File: config.mk
export PLATFORM = ihp-sg13g2
export DESIGN_NAME = nand_chan_seq
export DESIGN_NICKNAME = d
export VERILOG_FILES = /design/src/rtl/nand_chan_seq.sv
export SDC_FILE = /design/constraint.sdc
export NUM_CORES = 1
export LEC_CHECK = 0
export BUFFER_PORTS_ARGS = -buffer_cell sg13g2_buf_2
export CAP_MARGIN = 20
export CORE_MARGIN = 20
export CORE_UTILIZATION = 45
export CTS_CLUSTER_DIAMETER = 150
export DETAILED_ROUTE_END_ITERATION = 12
export GPL_ROUTABILITY_DRIVEN = 0
export PLACE_DENSITY = 0.8
export SLEW_MARGIN = 20
export SYNTH_ARGS = -nofsm -noshare
export SYNTH_HDL_FRONTEND = slang
export SYNTH_SLANG_ARGS = --single-unit
File: constraint.sdc
create_clock -name clk -period 2 [get_ports clk]
set_clock_uncertainty 0.05 [all_clocks]
set_input_delay 0 -clock clk [delete_from_list [all_inputs] [get_ports clk]]
set_output_delay 0 -clock clk [all_outputs]
set_load 0.005 [all_outputs]
File: src/rtl/nand_chan_seq.sv
// One-channel NAND pin sequencer: multi-target CE#, programmable WE#/RE# widths,
// hardware repeat count and guarded R/B# wait. Optional busy timeout: NAND_RB_TIMEOUT_EN.
//
// state       | meaning
// ------------+-----------------------------------------------------------
// S_IDLE      | waiting for an instruction; CE# released after one empty cycle
// S_SETUP     | CE#/CLE/ALE settled, check wr FIFO / rd FIFO space
// S_WAIT_DATA | stalled: wr FIFO empty or rd FIFO full
// S_LO        | WE# or RE# low for TWL cycles
// S_HI        | WE# or RE# high for TWH cycles, beat counter steps at the end
// S_RB_GUARD  | fixed 4-cycle tWB cover before looking at R/B#
// S_RB_WAIT   | waiting for synchronised R/B# of the target to go high
// S_DONE      | instr_ack pulse, back to idle
module nand_chan_seq #(
    parameter int              DW       = 8,
    parameter int              NCE      = 2,
    parameter int              CNTW     = 12,
    parameter int              TWL      = 2,
    parameter int              TWH      = 2,
    parameter logic [DW-1:0]   IDLE_PAT = DW'(8'hAA),
    parameter int              TO_W     = 16
) (
    input  logic            clk,
    input  logic            rst,
    input  logic [31:0]     instr,
    input  logic            instr_valid,
    output logic            instr_ack,
    output logic            instr_err,
    input  logic [DW-1:0]   wr_data,
    input  logic            wr_valid,
    output logic            wr_ready,
    output logic [DW-1:0]   rd_data,
    output logic            rd_valid,
    input  logic            rd_ready,
    output logic [NCE-1:0]  ce_n,
    output logic            cle,
    output logic            ale,
    output logic            we_n,
    output logic            re_n,
    output logic            wp_n,
    input  logic [NCE-1:0]  rb_n,
    output logic [DW-1:0]   dq_out,
    input  logic [DW-1:0]   dq_in,
    output logic            dq_oe,
    output logic            busy
);

    localparam int TGTW   = (NCE > 1) ? $clog2(NCE) : 1;
    localparam int PH_MAX = (TWL > TWH) ? TWL : TWH;
    localparam int PHW    = (PH_MAX > 1) ? $clog2(PH_MAX) : 1;

    localparam logic [PHW-1:0]  PH_ONE   = PHW'(1);
    localparam logic [CNTW:0]   BEAT_ONE = (CNTW + 1)'(1);

    localparam logic [3:0] M_NOP     = 4'd0;
    localparam logic [3:0] M_CMD     = 4'd1;
    localparam logic [3:0] M_ADDR    = 4'd2;
    localparam logic [3:0] M_DIN     = 4'd3;
    localparam logic [3:0] M_DOUT    = 4'd4;
    localparam logic [3:0] M_WAIT_RB = 4'd5;
    localparam logic [3:0] M_WP_SET  = 4'd6;
    localparam logic [3:0] M_WP_CLR  = 4'd7;

    typedef enum logic [2:0] {
        S_IDLE,
        S_SETUP,
        S_WAIT_DATA,
        S_LO,
        S_HI,
        S_RB_GUARD,
        S_RB_WAIT,
        S_DONE
    } state_t;

    state_t           state;
    logic [3:0]       mode_q;
    logic [TGTW-1:0]  tgt_q;
    logic [CNTW:0]    beat_cnt;
    logic [PHW-1:0]   ph_cnt;
    logic [1:0]       guard_cnt;
    logic [NCE-1:0]   rb_meta;
    logic [NCE-1:0]   rb_sync;

`ifdef NAND_RB_TIMEOUT_EN
    logic [TO_W-1:0]  to_cnt;
`else
    localparam int unused_to_w = TO_W;
`endif

    logic [3:0] in_mode;
    logic [3:0] in_tgt;
    logic       in_illegal;
    logic       is_wr;
    logic       unused_instr;

    assign in_mode      = instr[3:0];
    assign in_tgt       = instr[19:16];
    assign in_illegal   = (in_mode > M_WP_CLR) || ({1'b0, in_tgt} >= 5'(NCE));
    assign is_wr        = (mode_q == M_CMD) || (mode_q == M_ADDR) || (mode_q == M_DIN);
    assign unused_instr = ^{instr[31:20], instr[15:4]};

    // R/B# is fully asynchronous to clk
    always_ff @(posedge clk or negedge rst) begin
        if (!rst) begin
            rb_meta <= '0;
            rb_sync <= '0;
        end else begin
            rb_meta <= rb_n;
            rb_sync <= rb_meta;
        end
    end

    always_ff @(posedge clk or negedge rst) begin
        if (!rst) begin
            state     <= S_IDLE;
            mode_q    <= M_NOP;
            tgt_q     <= '0;
            beat_cnt  <= '0;
            ph_cnt    <= '0;
            guard_cnt <= '0;
`ifdef NAND_RB_TIMEOUT_EN
            to_cnt    <= '0;
`endif
            ce_n      <= '1;
            cle       <= 1'b0;
            ale       <= 1'b0;
            we_n      <= 1'b1;
            re_n      <= 1'b1;
            wp_n      <= 1'b0;
            dq_out    <= IDLE_PAT;
            dq_oe     <= 1'b0;
            rd_data   <= IDLE_PAT;
            rd_valid  <= 1'b0;
            wr_ready  <= 1'b0;
            instr_ack <= 1'b0;
            instr_err <= 1'b0;
            busy      <= 1'b0;
        end else begin
            instr_ack <= 1'b0;
            instr_err <= 1'b0;
            wr_ready  <= 1'b0;
            rd_valid  <= 1'b0;

            case (state)
                S_IDLE: begin
                    if (instr_valid) begin
                        mode_q   <= in_mode;
                        tgt_q    <= in_tgt[TGTW-1:0];
                        beat_cnt <= {1'b0, instr[4 +: CNTW]};
                        busy     <= 1'b1;
                        if (in_illegal) begin
                            instr_ack <= 1'b1;
                            instr_err <= 1'b1;
                            state     <= S_DONE;
                        end else begin
                            case (in_mode)
                                M_CMD, M_ADDR, M_DIN, M_DOUT: begin
                                    ce_n  <= ~(NCE'(1) << in_tgt[TGTW-1:0]);
                                    cle   <= (in_mode == M_CMD);
                                    ale   <= (in_mode == M_ADDR);
                                    state <= S_SETUP;
                                end
                                M_WAIT_RB: begin
                                    guard_cnt <= 2'd3;
                                    state     <= S_RB_GUARD;
                                end
                                default: begin
                                    if (in_mode == M_WP_SET) begin
                                        wp_n <= 1'b0;
                                    end else if (in_mode == M_WP_CLR) begin
                                        wp_n <= 1'b1;
                                    end
                                    instr_ack <= 1'b1;
                                    state     <= S_DONE;
                                end
                            endcase
                        end
                    end else begin
                        ce_n <= '1;
                    end
                end

                S_SETUP: begin
                    if (is_wr) begin
                        if (!wr_valid) begin
                            state <= S_WAIT_DATA;
                        end else begin
                            we_n     <= 1'b0;
                            dq_oe    <= 1'b1;
                            dq_out   <= wr_data;
                            wr_ready <= 1'b1;
                            ph_cnt   <= PHW'(TWL - 1);
                            state    <= S_LO;
                        end
                    end else begin
                        if (!rd_ready) begin
                            state <= S_WAIT_DATA;
                        end else begin
                            re_n   <= 1'b0;
                            dq_oe  <= 1'b0;
                            ph_cnt <= PHW'(TWL - 1);
                            state  <= S_LO;
                        end
                    end
                end

                // re-enter SETUP so the strobe always gets a full setup cycle
                S_WAIT_DATA: begin
                    if (is_wr ? wr_valid : rd_ready) begin
                        state <= S_SETUP;
                    end
                end

                S_LO: begin
                    if (ph_cnt == '0) begin
                        we_n   <= 1'b1;
                        re_n   <= 1'b1;
                        ph_cnt <= PHW'(TWH - 1);
                        state  <= S_HI;
                        if (mode_q == M_DOUT) begin
                            rd_data  <= dq_in;
                            rd_valid <= 1'b1;
                        end
                    end else begin
                        ph_cnt <= ph_cnt - PH_ONE;
                    end
                end

                S_HI: begin
                    if (ph_cnt == '0) begin
                        if (beat_cnt == '0) begin
                            cle       <= 1'b0;
                            ale       <= 1'b0;
                            dq_oe     <= 1'b0;
                            dq_out    <= IDLE_PAT;
                            rd_data   <= IDLE_PAT;
                            instr_ack <= 1'b1;
                            state     <= S_DONE;
                        end else begin
                            beat_cnt <= beat_cnt - BEAT_ONE;
                            state    <= S_SETUP;
                        end
                    end else begin
                        ph_cnt <= ph_cnt - PH_ONE;
                    end
                end

                S_RB_GUARD: begin
                    if (guard_cnt == 2'd0) begin
`ifdef NAND_RB_TIMEOUT_EN
                        to_cnt <= {{(TO_W - 1){1'b1}}, 1'b0};
`endif
                        state <= S_RB_WAIT;
                    end else begin
                        guard_cnt <= guard_cnt - 2'd1;
                    end
                end

                S_RB_WAIT: begin
                    if (rb_sync[tgt_q]) begin
                        instr_ack <= 1'b1;
                        state     <= S_DONE;
                    end
`ifdef NAND_RB_TIMEOUT_EN
                    else if (to_cnt == '0) begin
                        instr_ack <= 1'b1;
                        instr_err <= 1'b1;
                        state     <= S_DONE;
                    end else begin
                        to_cnt <= to_cnt - 1'b1;
                    end
`endif
                end

                S_DONE: begin
                    busy  <= 1'b0;
                    state <= S_IDLE;
                end

                default: state <= S_IDLE;
            endcase
        end
    end

endmodule
File: ihp-sg13g2_excerpts/config.mk
# From ihp-sg13g2/config.mk (excerpt)
# The design's config.mk overrides what is set with ?=.
export DONT_USE_CELLS += \
sg13g2_lgcp_1 \
sg13g2_sighold \
sg13g2_slgcp_1 \
sg13g2_dfrbp_2
export IO_PLACER_V ?= Metal2
export IO_PLACER_H ?= Metal3
export MIN_ROUTING_LAYER    ?= Metal2
export MAX_ROUTING_LAYER    ?= Metal5
File: ihp-sg13g2_excerpts/tech.lef
# From ihp-sg13g2/lef/sg13g2_tech.lef (excerpt)
LAYER Metal1
  TYPE ROUTING ;
  DIRECTION HORIZONTAL ;
  PITCH 0.42 ;
  WIDTH 0.16 ;
END Metal1
LAYER Metal2
  TYPE ROUTING ;
  DIRECTION VERTICAL ;
  PITCH 0.48 ;
  WIDTH 0.20 ;
END Metal2
LAYER Metal3
  TYPE ROUTING ;
  DIRECTION HORIZONTAL ;
  PITCH 0.42 ;
  WIDTH 0.20 ;
END Metal3
LAYER Metal4
  TYPE ROUTING ;
  DIRECTION VERTICAL ;
  PITCH 0.48 ;
  WIDTH 0.20 ;
END Metal4
LAYER Metal5
  TYPE ROUTING ;
  DIRECTION HORIZONTAL ;
  PITCH 0.42 ;
  WIDTH 0.20 ;
END Metal5
# From ihp-sg13g2/lef/sg13g2_stdcell.lef (excerpt)
SITE CoreSite
  CLASS CORE ;
  SIZE 0.48 BY 3.78 ;
END CoreSite
File: ihp-sg13g2_excerpts/setRC.tcl
# From ihp-sg13g2/setRC.tcl (excerpt)
# Resistance in kohm and capacitance in pF, per um of wire. Final timing uses extracted values instead.
set_layer_rc -layer Metal2 -resistance 2.53519E-03 -capacitance 1.69121E-04
set_layer_rc -layer Metal3 -resistance 1.54329E-03 -capacitance 1.82832E-04
set_layer_rc -layer Metal4 -resistance 6.31424E-04 -capacitance 1.66454E-04
set_layer_rc -layer Metal5 -resistance 6.84051E-04 -capacitance 8.57431E-05
set_wire_rc -signal -resistance 2.07259E-03 -capacitance 1.73072E-04
set_wire_rc -clock -resistance 2.48603E-03 -capacitance 1.44812E-04
File: ihp-sg13g2_excerpts/cells.lib
/* Parts of the Liberty data used for synthesis and timing (excerpt, values as in the source).
   Cells: for some kinds of gate, the type with the most instances after synthesis (run 1). It also
   covers part of the worst setup path after synthesis (run 1). Delay tables are given for some arcs
   of that path, cut to the rows and columns near its slews and loads. Of an arc's conditions, only
   those that set its delay on the path are kept. Other cells, attributes and tables are omitted. */
/* ihp-sg13g2/lib/sg13g2_stdcell_typ_1p20V_25C.lib */
library (sg13g2_stdcell_typ_1p20V_25C) {
  delay_model : table_lookup;
  capacitive_load_unit (1,pf);
  leakage_power_unit : "1pW";
  time_unit : "1ns";
  voltage_unit : "1V";
  nom_temperature : 25;
  nom_voltage : 1.2;
  operating_conditions (sg13g2_stdcell_typ_1p20V_25C) {
    process : 1;
    temperature : 25;
    voltage : 1.2;
  }
  lu_table_template (TIMING_DELAY_7x7ds1) {
    variable_1 : input_net_transition;
    variable_2 : total_output_net_capacitance;
  }
  cell (sg13g2_a22oi_1) {
    area : 10.8486;
    pin (Y) {
      direction : "output";
      function : "!((A1*A2)+(B1*B2))";
      timing () {
        related_pin : "B1";
        timing_sense : negative_unate;
        timing_type : combinational;
        when : "(A1 * !A2)";
        cell_rise (TIMING_DELAY_7x7ds1) {
          index_1 ("0.0186, 0.0966");
          index_2 ("0.001, 0.0234");
          values ( \
            "0.0570122, 0.189285", \
            "0.0875936, 0.225227" \
          );
        }
      }
    }
    pin (A1) {
      direction : "input";
      capacitance : 0.00310361;
    }
    pin (A2) {
      direction : "input";
      capacitance : 0.00309569;
    }
    pin (B1) {
      direction : "input";
      capacitance : 0.00303787;
    }
    pin (B2) {
      direction : "input";
      capacitance : 0.00301539;
    }
  }
  cell (sg13g2_and2_1) {
    area : 9.072;
    pin (X) {
      direction : "output";
      function : "(A*B)";
      timing () {
        related_pin : "B";
        timing_sense : positive_unate;
        timing_type : combinational;
        cell_fall (TIMING_DELAY_7x7ds1) {
          index_1 ("0.0186, 0.0966, 0.174");
          index_2 ("0.001, 0.0234");
          values ( \
            "0.0614448, 0.117965", \
            "0.0973659, 0.155017", \
            "0.120862, 0.179861" \
          );
        }
      }
    }
    pin (A) {
      direction : "input";
      capacitance : 0.00254256;
    }
    pin (B) {
      direction : "input";
      capacitance : 0.00253612;
    }
  }
  cell (sg13g2_buf_2) {
    area : 9.072;
    pin (X) {
      direction : "output";
      function : "A";
      timing () {
        related_pin : "A";
        timing_sense : positive_unate;
        timing_type : combinational;
        cell_fall (TIMING_DELAY_7x7ds1) {
          index_1 ("0.0186, 0.0966");
          index_2 ("0.001, 0.0468");
          values ( \
            "0.0610477, 0.122568", \
            "0.0973287, 0.160149" \
          );
        }
      }
    }
    pin (A) {
      direction : "input";
      capacitance : 0.00261926;
    }
  }
  cell (sg13g2_dfrbpq_1) {
    area : 48.9888;
    cell_leakage_power : 510.516;
    pin (Q) {
      direction : "output";
      function : "IQ";
      timing () {
        related_pin : "CLK";
        timing_sense : non_unate;
        timing_type : rising_edge;
        cell_fall (TIMING_DELAY_7x7ds1) {
          index_1 ("0.0186, 0.0966");
          index_2 ("0.001, 0.0234, 0.039");
          values ( \
            "0.154285, 0.209118, 0.243731", \
            "0.191894, 0.246853, 0.281603" \
          );
        }
      }
    }
    pin (CLK) {
      direction : "input";
      capacitance : 0.00276968;
    }
    pin (D) {
      direction : "input";
      capacitance : 0.00141962;
    }
    pin (RESET_B) {
      direction : "input";
      capacitance : 0.00508666;
    }
    ff (IQ,IQN) {
      clear : "RESET_B'";
      clocked_on : "CLK";
      next_state : "D";
    }
  }
  cell (sg13g2_inv_1) {
    area : 5.4432;
    cell_leakage_power : 63.0032;
    pin (Y) {
      direction : "output";
      function : "!(A)";
      timing () {
        related_pin : "A";
        timing_sense : negative_unate;
        timing_type : combinational;
        cell_fall (TIMING_DELAY_7x7ds1) {
          index_1 ("0.0186, 0.0966");
          index_2 ("0.001, 0.0234");
          values ( \
            "0.0198838, 0.0721482", \
            "0.0396842, 0.11785" \
          );
        }
      }
    }
    pin (A) {
      direction : "input";
      capacitance : 0.00286745;
    }
  }
  cell (sg13g2_o21ai_1) {
    area : 9.072;
    cell_leakage_power : 126.64;
    pin (Y) {
      direction : "output";
      function : "!((A1+A2)*B1)";
    }
    pin (A1) {
      direction : "input";
      capacitance : 0.00337155;
    }
    pin (A2) {
      direction : "input";
      capacitance : 0.0033406;
    }
    pin (B1) {
      direction : "input";
      capacitance : 0.00320963;
    }
  }
  cell (sg13g2_or4_1) {
    area : 14.5152;
    pin (X) {
      direction : "output";
      function : "(A+B+C+D)";
      timing () {
        related_pin : "A";
        timing_sense : positive_unate;
        timing_type : combinational;
        cell_fall (TIMING_DELAY_7x7ds1) {
          index_1 ("0.0186, 0.0966");
          index_2 ("0.001, 0.0234");
          values ( \
            "0.186325, 0.273292", \
            "0.21251, 0.299456" \
          );
        }
      }
      timing () {
        related_pin : "D";
        timing_sense : positive_unate;
        timing_type : combinational;
        cell_fall (TIMING_DELAY_7x7ds1) {
          index_1 ("0.0186, 0.0966");
          index_2 ("0.001, 0.0234");
          values ( \
            "0.140717, 0.227439", \
            "0.166576, 0.253652" \
          );
        }
      }
    }
    pin (A) {
      direction : "input";
      capacitance : 0.00258785;
    }
    pin (B) {
      direction : "input";
      capacitance : 0.00249715;
    }
    pin (C) {
      direction : "input";
      capacitance : 0.00246439;
    }
    pin (D) {
      direction : "input";
      capacitance : 0.00238229;
    }
  }
}
-- Word-level counts from Yosys, hierarchy flattened
Cells that the tools add are included.
- output and inout bits: 29
- bits of input ports: 55
- flip-flop bits (word level): 57
- word-level logic and storage cells: 182
- add/subtract/negate cells: 3
- mux-type cells: 81
- $lt $le $gt $ge: 3
- shifts and indexed selects: 1
- bitwise operators: 3
- eq/ne operators: 39
- reduce and logical (&&, ||, !) cells: 30
- operators by type and width (cell ; count):
    two-way mux 8 bit ; 6
    two-way mux 1 bit ; 42
    two-way mux 13 bit ; 3
    inequality test 2 bit (second input constant) ; 16
    one-hot mux 8 bit (2 select lines) ; 2
    two-way mux 3 bit ; 9
    one-hot mux 13 bit (2 select lines) ; 1
    AND reduction 5 bit ; 5
    one-hot mux 3 bit (8 select lines) ; 1
    equality test 4 x 3 -> 1 bit (second input constant) ; 5
    equality test 4 x 2 -> 1 bit (second input constant) ; 4
    two-way mux 2 bit ; 7
    nonzero test 2 bit ; 7
    logical NOT 13 bit ; 1
    subtractor 13 x 1 -> 13 bit (second input constant) ; 1
    equality test 3 bit (second input constant) ; 4
    one-hot mux 1 bit (2 select lines) ; 6
    AND reduction 4 bit ; 3
    AND reduction 6 bit ; 2
    equality test 4 x 1 -> 1 bit (second input constant) ; 2
    equality test 3 x 2 -> 1 bit (second input constant) ; 2
    inequality test 2 x 1 -> 1 bit (second input constant) ; 3
    inequality test 3 bit (second input constant) ; 2
    one-hot mux 1 bit (3 select lines) ; 2
    other kinds (19) ; 24

-- Longest topological paths before layout
Gate-level depths: netlist (run 1).
- depth in word-level cells: 6
- gate-level depth with buffers: 9
- mapped depth without buffers: 6

-- Worst setup path after synthesis (run 1)
Ideal clock, no wire load.
- kind: reg-to-reg
- start point: register beat_cnt[0]
- end point: register rd_data[0]
- setup slack: 0.676 ns
- arrival time: 1.156 ns
- library setup time: 0.118 ns
- period minus slack after synthesis: 1.324 ns
- buffers on the path: 1
- cell stages (with the launch flop): 8
- required time: 1.832 ns
- cells stage by stage: dfrbpq_1 or4_1 or4_1 or4_1 and2_1 buf_2 a22oi_1 inv_1
- cells in the longest elaborated chain, start to end: 3
- RTL lines (element ; RTL line ; text):
    from (decl) ; 78 ; logic [CNTW:0] beat_cnt;
    from (signal assigned) ; 149 ; beat_cnt <= {1'b0, instr[4 +: CNTW]};
    from (signal assigned) ; 240 ; beat_cnt <= beat_cnt - BEAT_ONE;
    logical NOT 13 bit ; 231 ; if (beat_cnt == '0) begin
    inequality test 2 bit (no source line) ; n/a ;
    AND reduction 5 bit (no source line) ; n/a ;
    to (signal assigned) ; 221 ; rd_data <= dq_in;
    to (decl) ; 32 ; output logic [DW-1:0] rd_data,
No other way between the ends.
A chain may end at the register's enable or synchronous reset.

-- Worst setup path after layout (run 1)
- start point: register state[0]
- end point: register ce_n[1]
- cells in the longest elaborated chain, start to end: 2
- RTL lines (element ; RTL line ; text):
    from (decl) ; 75 ; state_t state;
    from (signal assigned) ; 115 ; state <= S_IDLE;
    from (signal assigned) ; 154 ; state <= S_DONE;
    from (signal assigned) ; 161 ; state <= S_SETUP;
    logical NOT 3 bit ; 144 ; case (state)
    AND reduction 3 bit (no source line) ; n/a ;
    to (signal assigned) ; 158 ; ce_n <= ~(NCE'(1) << in_tgt[TGTW-1:0]);
    to (decl) ; 35 ; output logic [NCE-1:0] ce_n,
No other way between the ends.

-- Cells and area after synthesis (run 1), for the excerpt's cell types
- instances and area (cell ; count ; area (um^2)):
    dfrbpq_1 ; 57 ; 2792.4
    o21ai_1 ; 45 ; 408.2
    inv_1 ; 36 ; 196.0
    a22oi_1 ; 14 ; 151.9
    or4_1 ; 5 ; 72.6
    and2_1 ; 3 ; 27.2
    buf_2 ; 2 ; 18.1
    types not in the excerpt (19) ; 154 ; 1467.8
    all cells ; 316 ; 5134.2

-- Slew, load and delay along the worst setup path after synthesis (run 1)
Ideal clock, no wire load.
- kind: reg-to-reg
- launch clock arrival: 0.0000 ns
- arc by arc (cell ; timing arc ; edge in and out ; slew at the input (ns) ; load (pF) ; cell delay (ns)):
    dfrbpq_1 ; CLK -> Q ; rise -> fall ; 0.0000 ; 0.0188 ; 0.1889
    or4_1 ; A -> X ; fall -> fall ; 0.0656 ; 0.0139 ; 0.2520
    or4_1 ; D -> X ; fall -> fall ; 0.0767 ; 0.0147 ; 0.2133
    or4_1 ; B -> X ; fall -> fall ; 0.0795 ; 0.0047 ; 0.2165
    and2_1 ; B -> X ; fall -> fall ; 0.0488 ; 0.0026 ; 0.0794
    buf_2 ; A -> X ; fall -> fall ; 0.0208 ; 0.0230 ; 0.0917
    a22oi_1 ; B1 -> Y ; fall -> rise ; 0.0477 ; 0.0029 ; 0.0799
    inv_1 ; A -> Y ; rise -> fall ; 0.0688 ; 0.0014 ; 0.0340
- arrival time: 1.1557 ns
- required time: 1.8319 ns
- setup slack: 0.6762 ns

==> results of run 1 <==
state kept, by name (all words and copies together) (netlist names), 2 cells and up:
signal     count
guard_cnt      2
mode_q         4
rd_data        8
rb_sync        2
beat_cnt      13
dq_out         8
ce_n           2
state          3
rb_meta        2
kinds of logic (layout without fill, tap and decap cells):
group / count (synthesis) / in the layout / share of synthesized area (%)
buf+inv: 51 / 204 / 6.29
simple gates: 114 / 114 / 20.2
mux: 7 / 7 / 2.47
flops: 57 / 57 / 54.4
compound gates: 87 / 87 / 16.6
power breakdown:
part	switching (W)	internal, W	total (W)
sequential	0.000183	0.00208	0.00226
combinational	0.000604	0.000543	0.00115
clock	0.000337	0.000611	0.000948
total	0.00112	0.00324	0.00436
metal layers:
metal	vias up	GRT usage, %	routed length (microns)
Metal1	1449	-	-
Metal2	1233	19.8	6380
Metal4	0	0	203
Metal5	-	0	0
Metal3	51	10.7	4870
per-stage QoR:
| step | std cells | total power (W) | setup slack (ps) | hold slack, ps |
|---|---|---|---|---|
| 2_1_floorplan | 316 | 0.00293 | 676 | -17.8 |
| 4_1_cts | 469 | 0.00435 | 241 | 13.7 |
| 6_report | 469 | 0.00436 | 215 | 25.0 |
| 5_1_grt | 469 | 0.00457 | 98.4 | 31.9 |
| 3_3_place_gp | 403 | 0.00328 | 468 | 42.0 |
| 3_5_place_dp | 403 | 0.00334 | 382 | 43.6 |
worst max-delay path, stage by stage, from the launching register on:
cell,delay [ps]
dfrbpq_1,190
buf_1,140
nor3_1,330
nand2_1,250
nor2_1,180
nand2_1,90
o21ai_1,50
dlygate4sd3_1,380
layout make-up:
type | instances | area [sq um] | share of cell area [%]
inverter | 36 | 196 | 2.80
timing repair buffer | 144 | 1560 | 22.3
clock buffer | 17 | 392 | 5.60
clock inverter | 7 | 38.1 | 0.544
multi-input combinational | 208 | 2020 | 28.9
sequential | 57 | 2790 | 39.9
final timing paths:
check,from,depth (start not counted),slack [ps],end
worst max-delay path,state[0]$_DFFE_PN0P_,7,210,ce_n[1]$_DFFE_PN1P_
worst min-delay path,instr[18],5,30,guard_cnt[0]$_DFFE_PN0P_
worst max register to register,state[0]$_DFFE_PN0P_,7,210,ce_n[1]$_DFFE_PN1P_
worst min register to register,rb_meta[1]$_DFF_PN0_,0,150,rb_sync[1]$_DFF_PN0_
max in group asynchronous,rst,4,1150,rd_valid$_DFF_PN0_
min in group asynchronous,rst,2,230,ph_cnt$_DFFE_PN0P_
cell usage in the layout, fill, tap and decap left out:
| cell | synthesis | layout |
|---|---|---|
| nand2_1 | 23 | 23 |
| buf_1 | 11 | 28 |
| or3_1 | 1 | 1 |
| dlygate4sd3_1 | 0 | 42 |
| nand4_1 | 3 | 3 |
| a21o_1 | 6 | 6 |
| a221oi_1 | 2 | 2 |
| or2_1 | 3 | 3 |
| mux2_1 | 7 | 7 |
| nor3_1 | 9 | 9 |
| o21ai_1 | 45 | 45 |
| and2_1 | 3 | 3 |
| nor4_2 | 1 | 1 |
| buf_4 | 2 | 1 |
| nand3b_1 | 7 | 7 |
| nor2b_1 | 6 | 6 |
| a21oi_2 | 1 | 1 |
| a21oi_1 | 19 | 19 |
| nand3_1 | 24 | 24 |
| nand2b_1 | 11 | 11 |
| and3_1 | 1 | 1 |
| dfrbpq_1 | 57 | 57 |
| a22oi_1 | 14 | 14 |
| buf_2 | 2 | 74 |
| buf_8 | 0 | 16 |
| inv_1 | 36 | 43 |
| or4_1 | 5 | 5 |
| nor2_1 | 17 | 17 |
repair_timing:
item                       4_1_cts  5_1_grt
hold buffers                    42        0
resized for setup                0        0
setup buffers                    0        0
hold endpoints to repair        50        0
setup endpoints to repair        0        0
==> impl_metrics.ini, run 1 <==
[outcome]
status = finished, violations left
violations = fanout limit

[synthesis]
synth_area_sq_um = 5130
synth_top_area_share_pct = 54.4
ys_seq_area_share_pct = 54.4
yosysTopAreaCell = dfrbpq_1
yosysUniqueCellTypes = 26
yosysMostFrequentCell = dfrbpq_1
yosys_warnings = 1
syn_avg_cell_area_sq_um = 16.2
syn_inst = 316
synth_area_leaders = dfrbpq_1 (54%), o21ai_1 (8.0%), nand3_1 (4.2%)
synth_flop_cell = dfrbpq_1
synth_fp_nets = 371
synth-seq-cells = 57
synthTopCellsByCount = dfrbpq_1 (57), o21ai_1 (45), inv_1 (36)

[worst_setup_path]
crit_required_ps = 2160
worst_setup_path_end_kind = register
start_kind = register
crit_fanout = 8
arrival_ps = 1940
criticalPathCategory = reg2reg

[timing]
rsz0062_at_grt = no
setup_violations = 0
worst_pin_slew_ps = 356
hold_viol = 0
final.min_clock_period_ps = 1790
finalSetupTns_ps = 0
finalMaxSlewViolations = 0
period_share_pct = 89.3
clock.fmax_mhz = 560
relSlewSlack_pct = 85.8
drv_fanout = 1

[min_path]
hold_path_class = in2reg

[die]
die-area_sq_um = 21600
tap_cells = 0
fp.dieH_microns = 147
coreArea_sq_um = 10900
ios = 84
start_util_pct = 47.2
die_w_microns = 147
placementRows = 27

[clock_network]
clk_pin_slew_worst_paths_ps = 30
h-tree-depth = 4
clkLatencyLatePin_ps = 330
cts_buffers = 17
cts_sinks = 57
cts_buffer_depth = 2
cts_tree = done
cts_root_buf = buf_4

[power]
leakage_nw = 298
vdd_drop_max_v = 0.00535
p_per_area_nw_per_um2 = 623

[global_routing]
grt_start_max_net_pins = 17
grt.total_usage_pct = 7.33
grt_pass1_wl_mm = 17.8
grt_pass1_vias = 2727
gr-total-overflow = 0
antenna_found_initial = 0

[routing]
wl_mm = 11.5
postRouteAntennaNets = 0
via_per_inst = 5.83
drt-initial-drc-count = 176
route.detailed.drc = 0
wire_per_inst_microns = 24.4
drt_pass1_iterations = 4
vias = 2733

[finish]
num_antenna_cells = 0
post-route-util_pct = 64.3
area_growth_syn_to_layout_pct = 36.3
fill_cells = 532
finalInstanceArea_sq_um = 7000
drive_gt1_share_pct = 19.8
nNetsFinal = 519

[flow_run]
cap_violations = 0

[placed_design]
hpwl_mm = 8.04
io_buffers = 71
placed_area_sq_um = 5880
Note: power is estimated with default switching activity, not from simulation.
==> inputs of run 2 (changes only) <==
CORE_ASPECT_RATIO = 2   (was default)
HOLD_SLACK_MARGIN = 0.05   (was default)
SLEW_MARGIN = 25   (was 20)
==> impl_metrics.ini, run 2 (synthesis gave the netlist of run 1 again) <==
[timing]
relSlewSlack_pct = 85.4
hold_viol = 0
period_share_pct = 86.8
drv_fanout = 1
rsz0062_at_grt = no
worst_pin_slew_ps = 366
clock.fmax_mhz = 576
finalMaxSlewViolations = 0
finalSetupTns_ps = 0
setup_violations = 0
final.min_clock_period_ps = 1740

[die]
tap_cells = 0
placementRows = 39
die_w_microns = 116
ios = 84
start_util_pct = 46.2
fp.dieH_microns = 191
die-area_sq_um = 22100
coreArea_sq_um = 11100

[global_routing]
grt_pass1_vias = 2657
grt_pass1_wl_mm = 17.5
gr-total-overflow = 0
antenna_found_initial = 0
grt_start_max_net_pins = 17
grt.total_usage_pct = 7.34

[clock_network]
cts_root_buf = buf_8
cts_sinks = 57
cts_tree = done
cts_buffer_depth = 2
clkLatencyLatePin_ps = 290
cts_resized = 0
h-tree-depth = 4
cts_buffers = 17
clk_pin_slew_worst_paths_ps = 30

[worst_setup_path]
path_cells = buf_1, nor3_1, nand2_1, nor2_1, nand2_1, o21ai_1, dlygate4sd3_1
criticalPathCategory = reg2reg
worst_path_most_repeated_cell = nand2_1
arrival_ps = 1860
start_kind = register
worst_setup_path_end_kind = register
slowest_delay_ps = 380
crit_fanout = 7
cp_slowest_cell = dlygate4sd3_1
crit_required_ps = 2120

[finish]
final_cell_mix = buf_2 (72), dfrbpq_1 (57), o21ai_1 (45)
reg_top3 = beat_cnt x13, dq_out x8, rd_data x8
nNetsFinal = 517
area_growth_syn_to_layout_pct = 42.9
largest_reg_flops = 13
final_common_cell = buf_2
num_antenna_cells = 0
regMostFlops = beat_cnt
final_cell_count_no_fill = 467
drive_gt1_share_pct = 19.5

[power]
leakage_nw = 299
vdd_drop_max_v = 0.0150
p_per_area_nw_per_um2 = 683

[routing]
drt-initial-drc-count = 185
via_per_inst = 5.92
postRouteAntennaNets = 0
wl_mm = 11.3
route.detailed.drc = 0
vias = 2766
wire_per_inst_microns = 24.1
drt_pass1_iterations = 4

[min_path]
hold_path_class = in2reg

[outcome]
status = finished, violations left
violations = fanout limit

[placed_design]
hpwl_mm = 8.01
dpl.cell_count = 401
io_buffers = 71

[flow_run]
cap_violations = 0
run 2: cell type report:
type | instances | area, sq um
Clock inverter | 7 | 38.1
Clock buffer | 17 | 749
Sequential cell | 57 | 2790
Timing Repair Buffer | 142 | 1540
Multi-Input combinational cell | 208 | 2020
Fill cell | 530 | 3770
Inverter | 36 | 196
run 2: path summary, 6_finish.rpt:
check / from / to / slack (ps) / cells after the start
max in group asynchronous: rst / mode_q[3]$_DFFE_PN0P_ / 1120 / 4
min: instr[19] / guard_cnt[0]$_DFFE_PN0P_ / 60 / 5
min reg2reg: rb_meta[1]$_DFF_PN0_ / rb_sync[1]$_DFF_PN0_ / 140 / 0
min in group asynchronous: rst / beat_cnt[10]$_DFFE_PN0P_ / 270 / 2
max: state[1]$_DFFE_PN0P_ / ce_n[1]$_DFFE_PN1P_ / 260 / 7
max reg2reg: state[1]$_DFFE_PN0P_ / ce_n[1]$_DFFE_PN1P_ / 260 / 7
run 2: stage by stage:
step,total power (W),setup WS [ps],hold WS (ps),utilization [%],instance area (sq um)
after CTS,0.00502,271,53.8,66.0,7340
after detailed placement,0.00331,407,41.9,52.8,5860
after global placement,0.00326,429,42.8,52.8,5860
after floorplan,0.00293,676,-17.8,-,5130
after global routing,0.00525,105,74.9,66.0,7340
final,0.00501,264,63.2,66.0,7340
run 2: where the power goes:
| part | internal, W | switching, W |
|---|---|---|
| Clock | 0.00120 | 0.000422 |
| Sequential | 0.00208 | 0.000179 |
| Combinational | 0.000533 | 0.000588 |
run 2: timing repair:
action | in CTS | in global routing
hold endpoints to repair | 53 | 0
setup buffers | 0 | 0
hold buffers | 42 | 0
run 2: per-layer routing:
metal / track usage [%] / wire length, microns / share of wire [%] / vias to the layer above
Metal1: - / - / - / 1436
Metal2: 22.3 / 6700 / 59 / 1246
Metal3: 8.98 / 4100 / 36 / 84
Metal4: 0 / 469 / 4.2 / 0
Metal5: 0 / 0 / 0 / -
run 2: worst max-delay path, delay by kind of cell (launching register included):
| family | cells | cell delay, ps |
|---|---|---|
| compound gates | 1 | 50 |
| buf+inv | 2 | 520 |
| flops | 1 | 200 |
| simple gates | 4 | 810 |
==> inputs of run 3 (changes only) <==
BUFFER_PORTS_ARGS = -buffer_cell sg13g2_buf_4   (was -buffer_cell sg13g2_buf_2)
clock period = 1.6 ns   (was 2 ns; I/O delays follow)
==> impl_metrics.ini, run 3 (synthesis gave the netlist of run 1 again) <==
[outcome]
status = finished, violations left
violations = fanout limit

[global_routing]
grt_start_max_net_pins = 17
grt_pass1_vias = 2811
grt.total_usage_pct = 7.86
antenna_found_initial = 0
gr-total-overflow = 0
grt_pass1_wl_mm = 18.9

[finish]
area_growth_syn_to_layout_pct = 52.9
seq_area_sq_um = 2790
regMostFlops = beat_cnt
largest_reg_flops = 13
post-route-util_pct = 70.7
nNetsFinal = 529
multiInputGateArea_sq_um = 2030
num_antenna_cells = 0
final_common_cell = buf_4
final_cell_mix = buf_4 (71), dfrbpq_1 (57), o21ai_1 (45)
finalInstanceArea_sq_um = 7850
drive_gt1_share_pct = 20.3
reg_top3 = beat_cnt x13, dq_out x8, rd_data x8
fill_cells = 489

[die]
die-area_sq_um = 22100
fp.dieH_microns = 191
start_util_pct = 46.2
placementRows = 39
tap_cells = 0
coreArea_sq_um = 11100
die_w_microns = 116
ios = 84

[timing]
hold_viol = 0
worst_pin_slew_ps = 278
setup_violations = 0
relSlewSlack_pct = 88.9
drv_fanout = 1
period_share_pct = 94.5
clock.fmax_mhz = 662
rsz0062_at_grt = no
final.min_clock_period_ps = 1510
finalMaxSlewViolations = 0
finalSetupTns_ps = 0
timing.final.ws_setup_ps = 88.4

[worst_setup_path]
worst_setup_path_end_kind = register
slowest_delay_ps = 370
cpLargestDelayFamily = buffers and inverters
cp_slowest_cell = dlygate4sd3_1
start_kind = register
path_cells = buf_1, nor3_2, nand2_2, buf_1, nor3_1, mux2_1, dlygate4sd3_1
criticalPathCategory = reg2reg
crit_required_ps = 1720
crit_fanout = 7
worst_path_most_repeated_cell = buf_1
arrival_ps = 1630
critPathBufInv = 3

[min_path]
hold_path_class = in2reg

[routing]
route.detailed.drc = 0
drt_pass1_iterations = 4
vias = 2897
via_per_inst = 6.05
drt-initial-drc-count = 195
wl_mm = 11.7
wire_per_inst_microns = 24.4
postRouteAntennaNets = 0

[clock_network]
cts_sinks = 57
cts_buffers = 17
cts_tree = done
cts_buffer_depth = 2
cts_root_buf = buf_8
clkLatencyLatePin_ps = 290
postCtsSetupRepairBufs = 0
clk_pin_slew_worst_paths_ps = 30
h-tree-depth = 4

[placed_design]
hpwl_mm = 8.37
io_buffers = 71
place_ws_ps = 158
placed_area_sq_um = 6330

[flow_run]
cap_violations = 0

[power]
leakage_nw = 281
vdd_drop_max_v = 0.00862
p_per_area_nw_per_um2 = 819
-- run 3: final timing paths --
path	from	end	slack, ps	cells past startpoint
max	state[0]$_DFFE_PN0P_	wp_n$_DFFE_PN0P_	90	7
min	instr[19]	ce_n[0]$_DFFE_PN1P_	70	6
max reg2reg	state[0]$_DFFE_PN0P_	wp_n$_DFFE_PN0P_	90	7
min reg2reg	rb_meta[1]$_DFF_PN0_	rb_sync[1]$_DFF_PN0_	140	0
max in group asynchronous	rst	ale$_DFFE_PN0P_	720	4
min in group asynchronous	rst	beat_cnt[0]$_DFFE_PN0P_	250	2
-- run 3: timing repair --
item	in CTS	in global routing
resized for setup	0	3
endpoints found under the setup margin	0	2
hold buffers	44	0
endpoints found under the hold margin	51	0
-- run 3: power breakdown --
group	total, W	internal (W)	switching (W)
Sequential	0.00283	0.00260	0.000224
Combinational	0.00156	0.000793	0.000768
Clock	0.00204	0.00150	0.000537
-- run 3: layout make-up --
| cell class | instances | area share, % |
|---|---|---|
| clock buffer | 17 | 9.55 |
| clock inverter | 7 | 0.485 |
| multi-input combinational | 208 | 25.9 |
| sequential | 57 | 35.6 |
| inverter | 36 | 2.50 |
| timing repair buffer | 154 | 26.0 |
-- run 3: layer usage --
metal	up-vias	global-route usage [%]	wire length, microns
Metal5	-	0	0
Metal1	1461	-	-
Metal3	98	9.89	4340
Metal2	1338	23.6	6850
Metal4	0	0	520
-- run 3: stage by stage --
stage                     hold WS (ps)  cells  power (W)
after floorplan                  -17.8    316    0.00366
after global placement            43.9    411    0.00423
after detailed placement          43.7    411    0.00429
after CTS                         80.3    479    0.00643
after global routing               106    479    0.00674
final                             66.8    479    0.00643
-- run 3: worst reg2reg max path, stage by stage (launching register included) --
cell           delay [ps]
dfrbpq_1              180
buf_1                 130
nor3_2                150
nand2_2               120
buf_1                  90
nor3_1                120
mux2_1                180
dlygate4sd3_1         370
